[src/rtl/max_reduce_pipe.sv]
// -----------------------------------------------------------------------------
// max_reduce_pipe
//   Fully pipelined max-reduction engine for Smith-Waterman score streams.
//   Each accepted beat carries N_LANES signed scores. Negative scores are
//   floored to 0. A registered binary comparator tree reduces each beat to
//   (value, lane). A per-packet accumulator keeps the running maximum and its
//   (beat, lane). One result is emitted per packet. Input is never stalled.
//
// Ports
//   clk        in   clock, rising edge
//   rst_n      in   asynchronous reset, active low
//   clr        in   synchronous clear of in-flight beats and the open packet
//   in_valid   in   beat present on in_data/in_last
//   in_last    in   final beat of the packet (qualified by in_valid)
//   in_data    in   lane k = in_data[DATA_WIDTH*(k+1)-1 : DATA_WIDTH*k]
//   out_valid  out  one-cycle pulse, result fields valid
//   out_max    out  packet maximum (never negative)
//   out_beat   out  0-based beat number of the maximum
//   out_lane   out  lane of the maximum
//   busy       out  a beat is in the tree or a packet is open
//
// Handshake: there is no ready. A beat is accepted on every rising edge where
//   in_valid=1 and clr=0. out_valid is a single-cycle pulse with no
//   backpressure; out_max/out_beat/out_lane hold until the next pulse.
//
// Timing: accept at edge c, tree output valid after edge c+L, accumulator
//   updated at edge c+L+1, out_valid high after edge c+L+2 (L = LANE_W).
// -----------------------------------------------------------------------------
module max_reduce_pipe #(
  parameter int DATA_WIDTH = 16,
  parameter int N_LANES    = 64,
  parameter int LANE_W     = 6,
  parameter int BEAT_W     = 16
) (
  input  logic                          clk,
  input  logic                          rst_n,
  input  logic                          clr,
  input  logic                          in_valid,
  input  logic                          in_last,
  input  logic [DATA_WIDTH*N_LANES-1:0] in_data,
  output logic                          out_valid,
  output logic [DATA_WIDTH-1:0]         out_max,
  output logic [BEAT_W-1:0]             out_beat,
  output logic [LANE_W-1:0]             out_lane,
  output logic                          busy
);

  localparam int L = LANE_W;

  // Tree storage uses heap numbering: node 1 is the root, node i has children
  // 2i and 2i+1, and leaves N_LANES..2*N_LANES-1 are the stage-0 registers
  // (leaf N_LANES+k holds lane k). Leaf lane indices are implicit constants.
  logic [DATA_WIDTH-1:0] val_d  [1:2*N_LANES-1];
  logic [DATA_WIDTH-1:0] val_q  [1:2*N_LANES-1];
  logic [LANE_W-1:0]     lane_d [1:N_LANES-1];
  logic [LANE_W-1:0]     lane_q [1:N_LANES-1];

  // Per-stage side-band: index 0 is the stage-0 register, index L the tree output.
  logic [L:0]        pv_q;
  logic [L:0]        plast_q;
  logic [BEAT_W-1:0] pbeat_q [0:L];

  logic [BEAT_W-1:0] beat_cnt_d, beat_cnt_q;

  logic                  acc_open_q;
  logic [DATA_WIDTH-1:0] acc_val_q;
  logic [BEAT_W-1:0]     acc_beat_q;
  logic [LANE_W-1:0]     acc_lane_q;
  logic                  emit_q;

  logic                  out_valid_q;
  logic [DATA_WIDTH-1:0] out_max_q;
  logic [BEAT_W-1:0]     out_beat_q;
  logic [LANE_W-1:0]     out_lane_q;

  logic accept;
  assign accept = in_valid & ~clr;

  // Leaves: floor negative lanes to 0.
  for (genvar k = 0; k < N_LANES; k++) begin : g_leaf
    logic [DATA_WIDTH-1:0] raw;
    assign raw                = in_data[DATA_WIDTH*k +: DATA_WIDTH];
    assign val_d[N_LANES + k] = raw[DATA_WIDTH-1] ? '0 : raw;
  end

  // 2:1 compare nodes. Child 2i always covers lower lanes than child 2i+1,
  // so letting 2i+1 win only on strictly greater resolves ties to the lower lane.
  for (genvar i = 1; i < N_LANES; i++) begin : g_node
    logic [DATA_WIDTH-1:0] a_v, b_v;
    logic [LANE_W-1:0]     a_l, b_l;
    logic                  b_win;
    assign a_v = val_q[2*i];
    assign b_v = val_q[2*i+1];
    if (2*i >= N_LANES) begin : g_from_leaf
      assign a_l = LANE_W'(2*i - N_LANES);
      assign b_l = LANE_W'(2*i + 1 - N_LANES);
    end else begin : g_from_node
      assign a_l = lane_q[2*i];
      assign b_l = lane_q[2*i+1];
    end
    assign b_win     = (b_v > a_v);
    assign val_d[i]  = b_win ? b_v : a_v;
    assign lane_d[i] = b_win ? b_l : a_l;
  end

  // Tree data registers are free-running; validity travels in pv_q.
  always_ff @(posedge clk or negedge rst_n) begin
    if (!rst_n) begin
      for (int i = 1; i < 2*N_LANES; i++) val_q[i]  <= '0;
      for (int i = 1; i < N_LANES; i++)   lane_q[i] <= '0;
    end else begin
      val_q  <= val_d;
      lane_q <= lane_d;
    end
  end

  always_ff @(posedge clk or negedge rst_n) begin
    if (!rst_n) begin
      pv_q    <= '0;
      plast_q <= '0;
      for (int j = 0; j <= L; j++) pbeat_q[j] <= '0;
    end else begin
      pv_q       <= clr ? '0 : {pv_q[L-1:0], in_valid};
      plast_q    <= {plast_q[L-1:0], in_last};
      pbeat_q[0] <= beat_cnt_q;
      for (int j = 1; j <= L; j++) pbeat_q[j] <= pbeat_q[j-1];
    end
  end

  // Beat counter: tags the entering beat; saturates instead of wrapping, so it
  // is nonzero exactly while a packet is open.
  always_comb begin
    beat_cnt_d = beat_cnt_q;
    if (clr) begin
      beat_cnt_d = '0;
    end else if (in_valid) begin
      if (in_last)                beat_cnt_d = '0;
      else if (beat_cnt_q != '1)  beat_cnt_d = beat_cnt_q + BEAT_W'(1);
    end
  end

  always_ff @(posedge clk or negedge rst_n) begin
    if (!rst_n) beat_cnt_q <= '0;
    else        beat_cnt_q <= beat_cnt_d;
  end

  // Accumulator. Strictly-greater replacement keeps the earlier beat on a tie.
  logic tree_v, tree_last, take;
  assign tree_v    = pv_q[L];
  assign tree_last = plast_q[L];
  assign take      = ~acc_open_q | (val_q[1] > acc_val_q);

  always_ff @(posedge clk or negedge rst_n) begin
    if (!rst_n) begin
      acc_open_q <= 1'b0;
      acc_val_q  <= '0;
      acc_beat_q <= '0;
      acc_lane_q <= '0;
      emit_q     <= 1'b0;
    end else if (clr) begin
      acc_open_q <= 1'b0;
      acc_val_q  <= '0;
      acc_beat_q <= '0;
      acc_lane_q <= '0;
      emit_q     <= 1'b0;
    end else begin
      emit_q <= tree_v & tree_last;
      if (tree_v) begin
        if (take) begin
          acc_val_q  <= val_q[1];
          acc_beat_q <= pbeat_q[L];
          acc_lane_q <= lane_q[1];
        end
        acc_open_q <= ~tree_last;
      end
    end
  end

  // Output registers ignore clr so that an already-pending pulse completes.
  // A following packet may overwrite acc on the same edge; the old value is
  // what gets captured here.
  always_ff @(posedge clk or negedge rst_n) begin
    if (!rst_n) begin
      out_valid_q <= 1'b0;
      out_max_q   <= '0;
      out_beat_q  <= '0;
      out_lane_q  <= '0;
    end else begin
      out_valid_q <= emit_q;
      if (emit_q) begin
        out_max_q  <= acc_val_q;
        out_beat_q <= acc_beat_q;
        out_lane_q <= acc_lane_q;
      end
    end
  end

  assign out_valid = out_valid_q;
  assign out_max   = out_max_q;
  assign out_beat  = out_beat_q;
  assign out_lane  = out_lane_q;
  assign busy      = (|pv_q) | (beat_cnt_q != '0);

endmodule
[config.mk]
export PLATFORM = ihp-sg13g2
export DESIGN_NAME = max_reduce_pipe
export DESIGN_NICKNAME = d
export VERILOG_FILES = /design/src/rtl/max_reduce_pipe.sv
export SDC_FILE = /design/constraint.sdc
export NUM_CORES = 2
export LEC_CHECK = 0
export ABC_AREA = 1
export BUFFER_PORTS_ARGS = -buffer_cell sg13g2_buf_2
export CORE_ASPECT_RATIO = 1.75
export CORE_MARGIN = 25
export CORE_UTILIZATION = 53
export DETAILED_ROUTE_END_ITERATION = 8
export PLACE_DENSITY = 0.77
export SYNTH_ARGS = -nofsm -noshare
export SYNTH_HDL_FRONTEND = slang
export SYNTH_SLANG_ARGS = --single-unit
export TNS_END_PERCENT = 5
[constraint.sdc]
create_clock -name clk -period 1.8 [get_ports clk]
set_clock_uncertainty 0.1 [all_clocks]
set_input_delay 0.27 -clock clk [delete_from_list [all_inputs] [get_ports clk]]
set_output_delay 0.27 -clock clk [all_outputs]
set_load 0.01 [all_outputs]
==> results.json <==
{
  "drv_cap": 0,
  "slew-limit-headroom_pct": 78.1,
  "route.antenna.remaining_nets": 0,
  "critical_path_class": "reg -> reg",
  "power_switching_uw": 32300,
  "postPlaceCellArea_um2": 194000,
  "tritoncts": "built",
  "grtUsageTotal_pct": 15.9,
  "numCtsBuffers": 355,
  "grt_max_degree": 9,
  "synth-seq-cells": 2249,
  "nets": 15456,
  "synth_fp_nets": 11805,
  "rows": 203,
  "rsz0062_at_grt": "true",
  "path_max_fanout": 7,
  "areaGrowthSynthToFinish_pct": 34.7,
  "dr_wl_metal3_mm": 184,
  "firstDrtPassIters": 6,
  "tns_ns": -14.92,
  "layout-drive-gt1-share_pct": 14.9,
  "period_minus_slack_ns": 2.19,
  "multiInputGateArea_um2": 58100,
  "dieArea_um2": 401000,
  "drt_iter0_drc": 10961,
  "wl_metal2_mm": 267,
  "tightest_slew_ns": 0.548,
  "ys_types": 39,
  "place_congestion": 0.657,
  "worst_path_max_delay_cell": "nor4_1",
  "hold_class": "reg -> reg",
  "initial_utilization_pct": 53.2,
  "peakVddDrop_v": 0.0403,
  "stdcell_count": 14476,
  "crit_required_ns": 1.98,
  "wire_per_inst_um": 37.7,
  "via_per_inst": 6.95,
  "fill_cells": 12090,
  "static-leakage-power_uw": 8.59,
  "yosys_warnings": 1,
  "clockPowerShare_pct": 32.2,
  "cp_data_arrival_time_ns": 2.37,
  "wirelength_mm": 545,
  "io_buffers": 1067,
  "synth_area_per_cell_um2": 16.6,
  "grt_pass1_vias": 91185,
  "hpwl_mm": 310,
  "regArea_um2": 110000,
  "violations": "setup timing",
  "clkLatencyLatePin_ns": 0.44,
  "power.density_nw_per_um2": 617,
  "outcome": "finished, violations left",
  "ios": 1069,
  "htreeDepth": 6,
  "ys_seq_area_share_pct": 61.4,
  "clock_path_buffers": 4,
  "num_vias": 100552,
  "swShare_pct": 21.6,
  "worst_setup_path_end_kind": "flop",
  "drv_slew": 0,
  "critPathLaunchType": "flop",
  "pwr-share-comb_pct": 14.6,
  "fin_crit_sh_pct": 122,
  "fmax_mhz": 457,
  "layout_common_cells": "dfrbpq_1, nand2_1, dlygate4sd3_1",
  "dp.cells": 12305,
  "synth_area_um2": 179000,
  "path_clk_slew_ns": 0.03,
  "seq_power_share_pct": 53.2,
  "drc": 0,
  "core_um2": 337000,
  "setup_ws_ns": -0.387,
  "internal_power_uw": 117000,
  "report.final.setup_viol": 158,
  "die_height_um": 820,
  "slowest_delay_ns": 0.30,
  "synthesis.instances": 10776,
  "finalInstanceArea_um2": 242000,
  "drv_fanout": 0,
  "grt_pass1_wl_mm": 743,
  "clockRootBuffer": "buf_16",
  "crit_chain": "a22oi_1, inv_1, nor4_1, and3_1, o21ai_1, nand2_1, nand2_2, buf_4, buf_2, nor2_1, a21oi_1",
  "cts_sinks": 2249,
  "antenna_found_initial": 17,
  "final_common_cell": "dfrbpq_1",
  "fin_util_pct": 71.7,
  "die_w_um": 490,
  "hold_viol_final": 0,
  "taps": 0,
  "metal4_length_mm": 92.8,
  "globalRouteOverflowTotal": 0
}
synth_stat cells:
| library cell | number | area (um2) |
|---|---|---|
| buf_2 | 23 | 209 |
| inv_1 | 1510 | 8220 |
| nand4_1 | 80 | 871 |
| nand3b_1 | 52 | 660 |
| and2_1 | 33 | 299 |
| buf_8 | 12 | 283 |
| or4_1 | 4 | 58.1 |
| or2_1 | 4 | 36.3 |
| a21oi_1 | 352 | 3190 |
| o21ai_1 | 843 | 7650 |
| inv_4 | 1 | 10.9 |
| buf_1 | 447 | 3240 |
| nand2b_1 | 253 | 2300 |
| a21o_1 | 4 | 50.8 |
| dfrbpq_1 | 2249 | 110000 |
| buf_16 | 5 | 227 |
| nor2_1 | 699 | 5070 |
| tielo | 1 | 7.26 |
| tiehi | 1 | 7.26 |
| xor2_1 | 43 | 624 |
| nand2_1 | 1832 | 13300 |
| nor4_1 | 94 | 1020 |
| inv_2 | 3 | 21.8 |
| nand3_1 | 428 | 3880 |
| buf_4 | 2 | 29.0 |
| and3_1 | 14 | 178 |
| a221oi_1 | 38 | 552 |
| and4_1 | 5 | 72.6 |
| xnor2_1 | 35 | 508 |
| nor2b_1 | 1107 | 10000 |
| a21oi_2 | 1 | 14.5 |
| nor3_1 | 146 | 1320 |
| mux2_1 | 39 | 708 |
| a22oi_1 | 374 | 4060 |
| nor3_2 | 1 | 16.3 |
| or3_1 | 3 | 38.1 |
| nand2_2 | 35 | 381 |
| nor2b_2 | 2 | 25.4 |
| nor4_2 | 1 | 21.8 |
layout make-up:
type / instances / area share (%)
sequential: 2249 / 45.6
multi-input combinational: 6522 / 24.0
tie: 2 / 0.00600
inverter: 1514 / 3.44
antenna: 11 / 0.0248
timing repair buffer: 3783 / 19.5
clock inverter: 1 / 0.00225
clock buffer: 394 / 7.39
final timing paths:
path / startpoint / end / slack (ns) / cells after the start
setup / recovery: g_node[59].b_v[13] / g_node[29].b_v[12] / -0.39 / 11
hold / removal: pbeat_q[45] / pbeat_q[29] / 0.09 / 0
setup reg to reg: g_node[59].b_v[13] / g_node[29].b_v[12] / -0.39 / 11
hold reg to reg: pbeat_q[45] / pbeat_q[29] / 0.09 / 0
max in group asynchronous: rst_n / g_node[31].a_l[0] / 0.39 / 9
min in group asynchronous: rst_n / g_node[29].b_v[7] / 0.30 / 3
cell families after synthesis:
| family | after synthesis | share of synthesized area (%) |
|---|---|---|
| other cells | 2 | 0.00809 |
| flops | 2249 | 61.4 |
| buf+inv | 2003 | 6.83 |
| simple gates | 4793 | 22.1 |
| mux | 39 | 0.394 |
| compound gates | 1612 | 8.65 |
| xor+xnor | 78 | 0.631 |
flip-flops by register name, summed over array words and instances, names as in the netlist:
name	count
acc_beat_q	16
acc_lane_q	6
acc_open_q	1
acc_val_q	15
beat_cnt_q	16
emit_q	1
g_node.a_l	57
g_node.a_v	945
g_node.b_l	62
g_node.b_v	945
lane_q	6
out_beat	16
out_lane	6
out_max	15
out_valid	1
pbeat_q	112
plast_q	7
pv_q	7
val_q	15
through the flow:
stage	worst slack [ns]	hold slack (ns)	total power, uW
after global placement	0.0517	0.0838	95900
after global routing	-0.347	0.0264	153000
after CTS	-0.0726	0.000524	146000
after detailed placement	-0.636	0.0842	96700
after floorplan	0.0414	0.0836	89300
final	-0.387	0.0869	149000
power groups by stage:
stage                     clock network, uW  logic, uW  registers (uW)
after floorplan                           0      11400           77900
after global placement                    0      16400           79500
after detailed placement                  0      17100           79500
after CTS                             47000      19600           79100
after global routing                  49600      23700           79800
final                                 48100      21800           79300
layer usage:
layer / track usage, % / vias up / share of wire [%]
Metal4: 4.76 / 323 / 17
Metal2: 42.5 / 47093 / 49
Metal3: 19.1 / 9667 / 34
Metal5: 0.0250 / - / 0.30
Metal1: - / 43469 / -
critical path, delay by kind of cell (launching register included):
kind                   cells  cell delay (ns)
flip-flops                 1             0.25
AND/OR/NAND/NOR            5             0.91
buffers and inverters      3             0.34
AO/OA/AOI/OAI              3             0.43
repair_timing:
item                                    in CTS  in global routing
hold endpoints to repair                   967                  0
hold buffers                              1706                  0
pin swaps                                    3                 77
setup buffers                                3                 56
endpoints found under the setup margin      14                734
resized for setup                           15                452
Power figures use the tool's default switching activity.
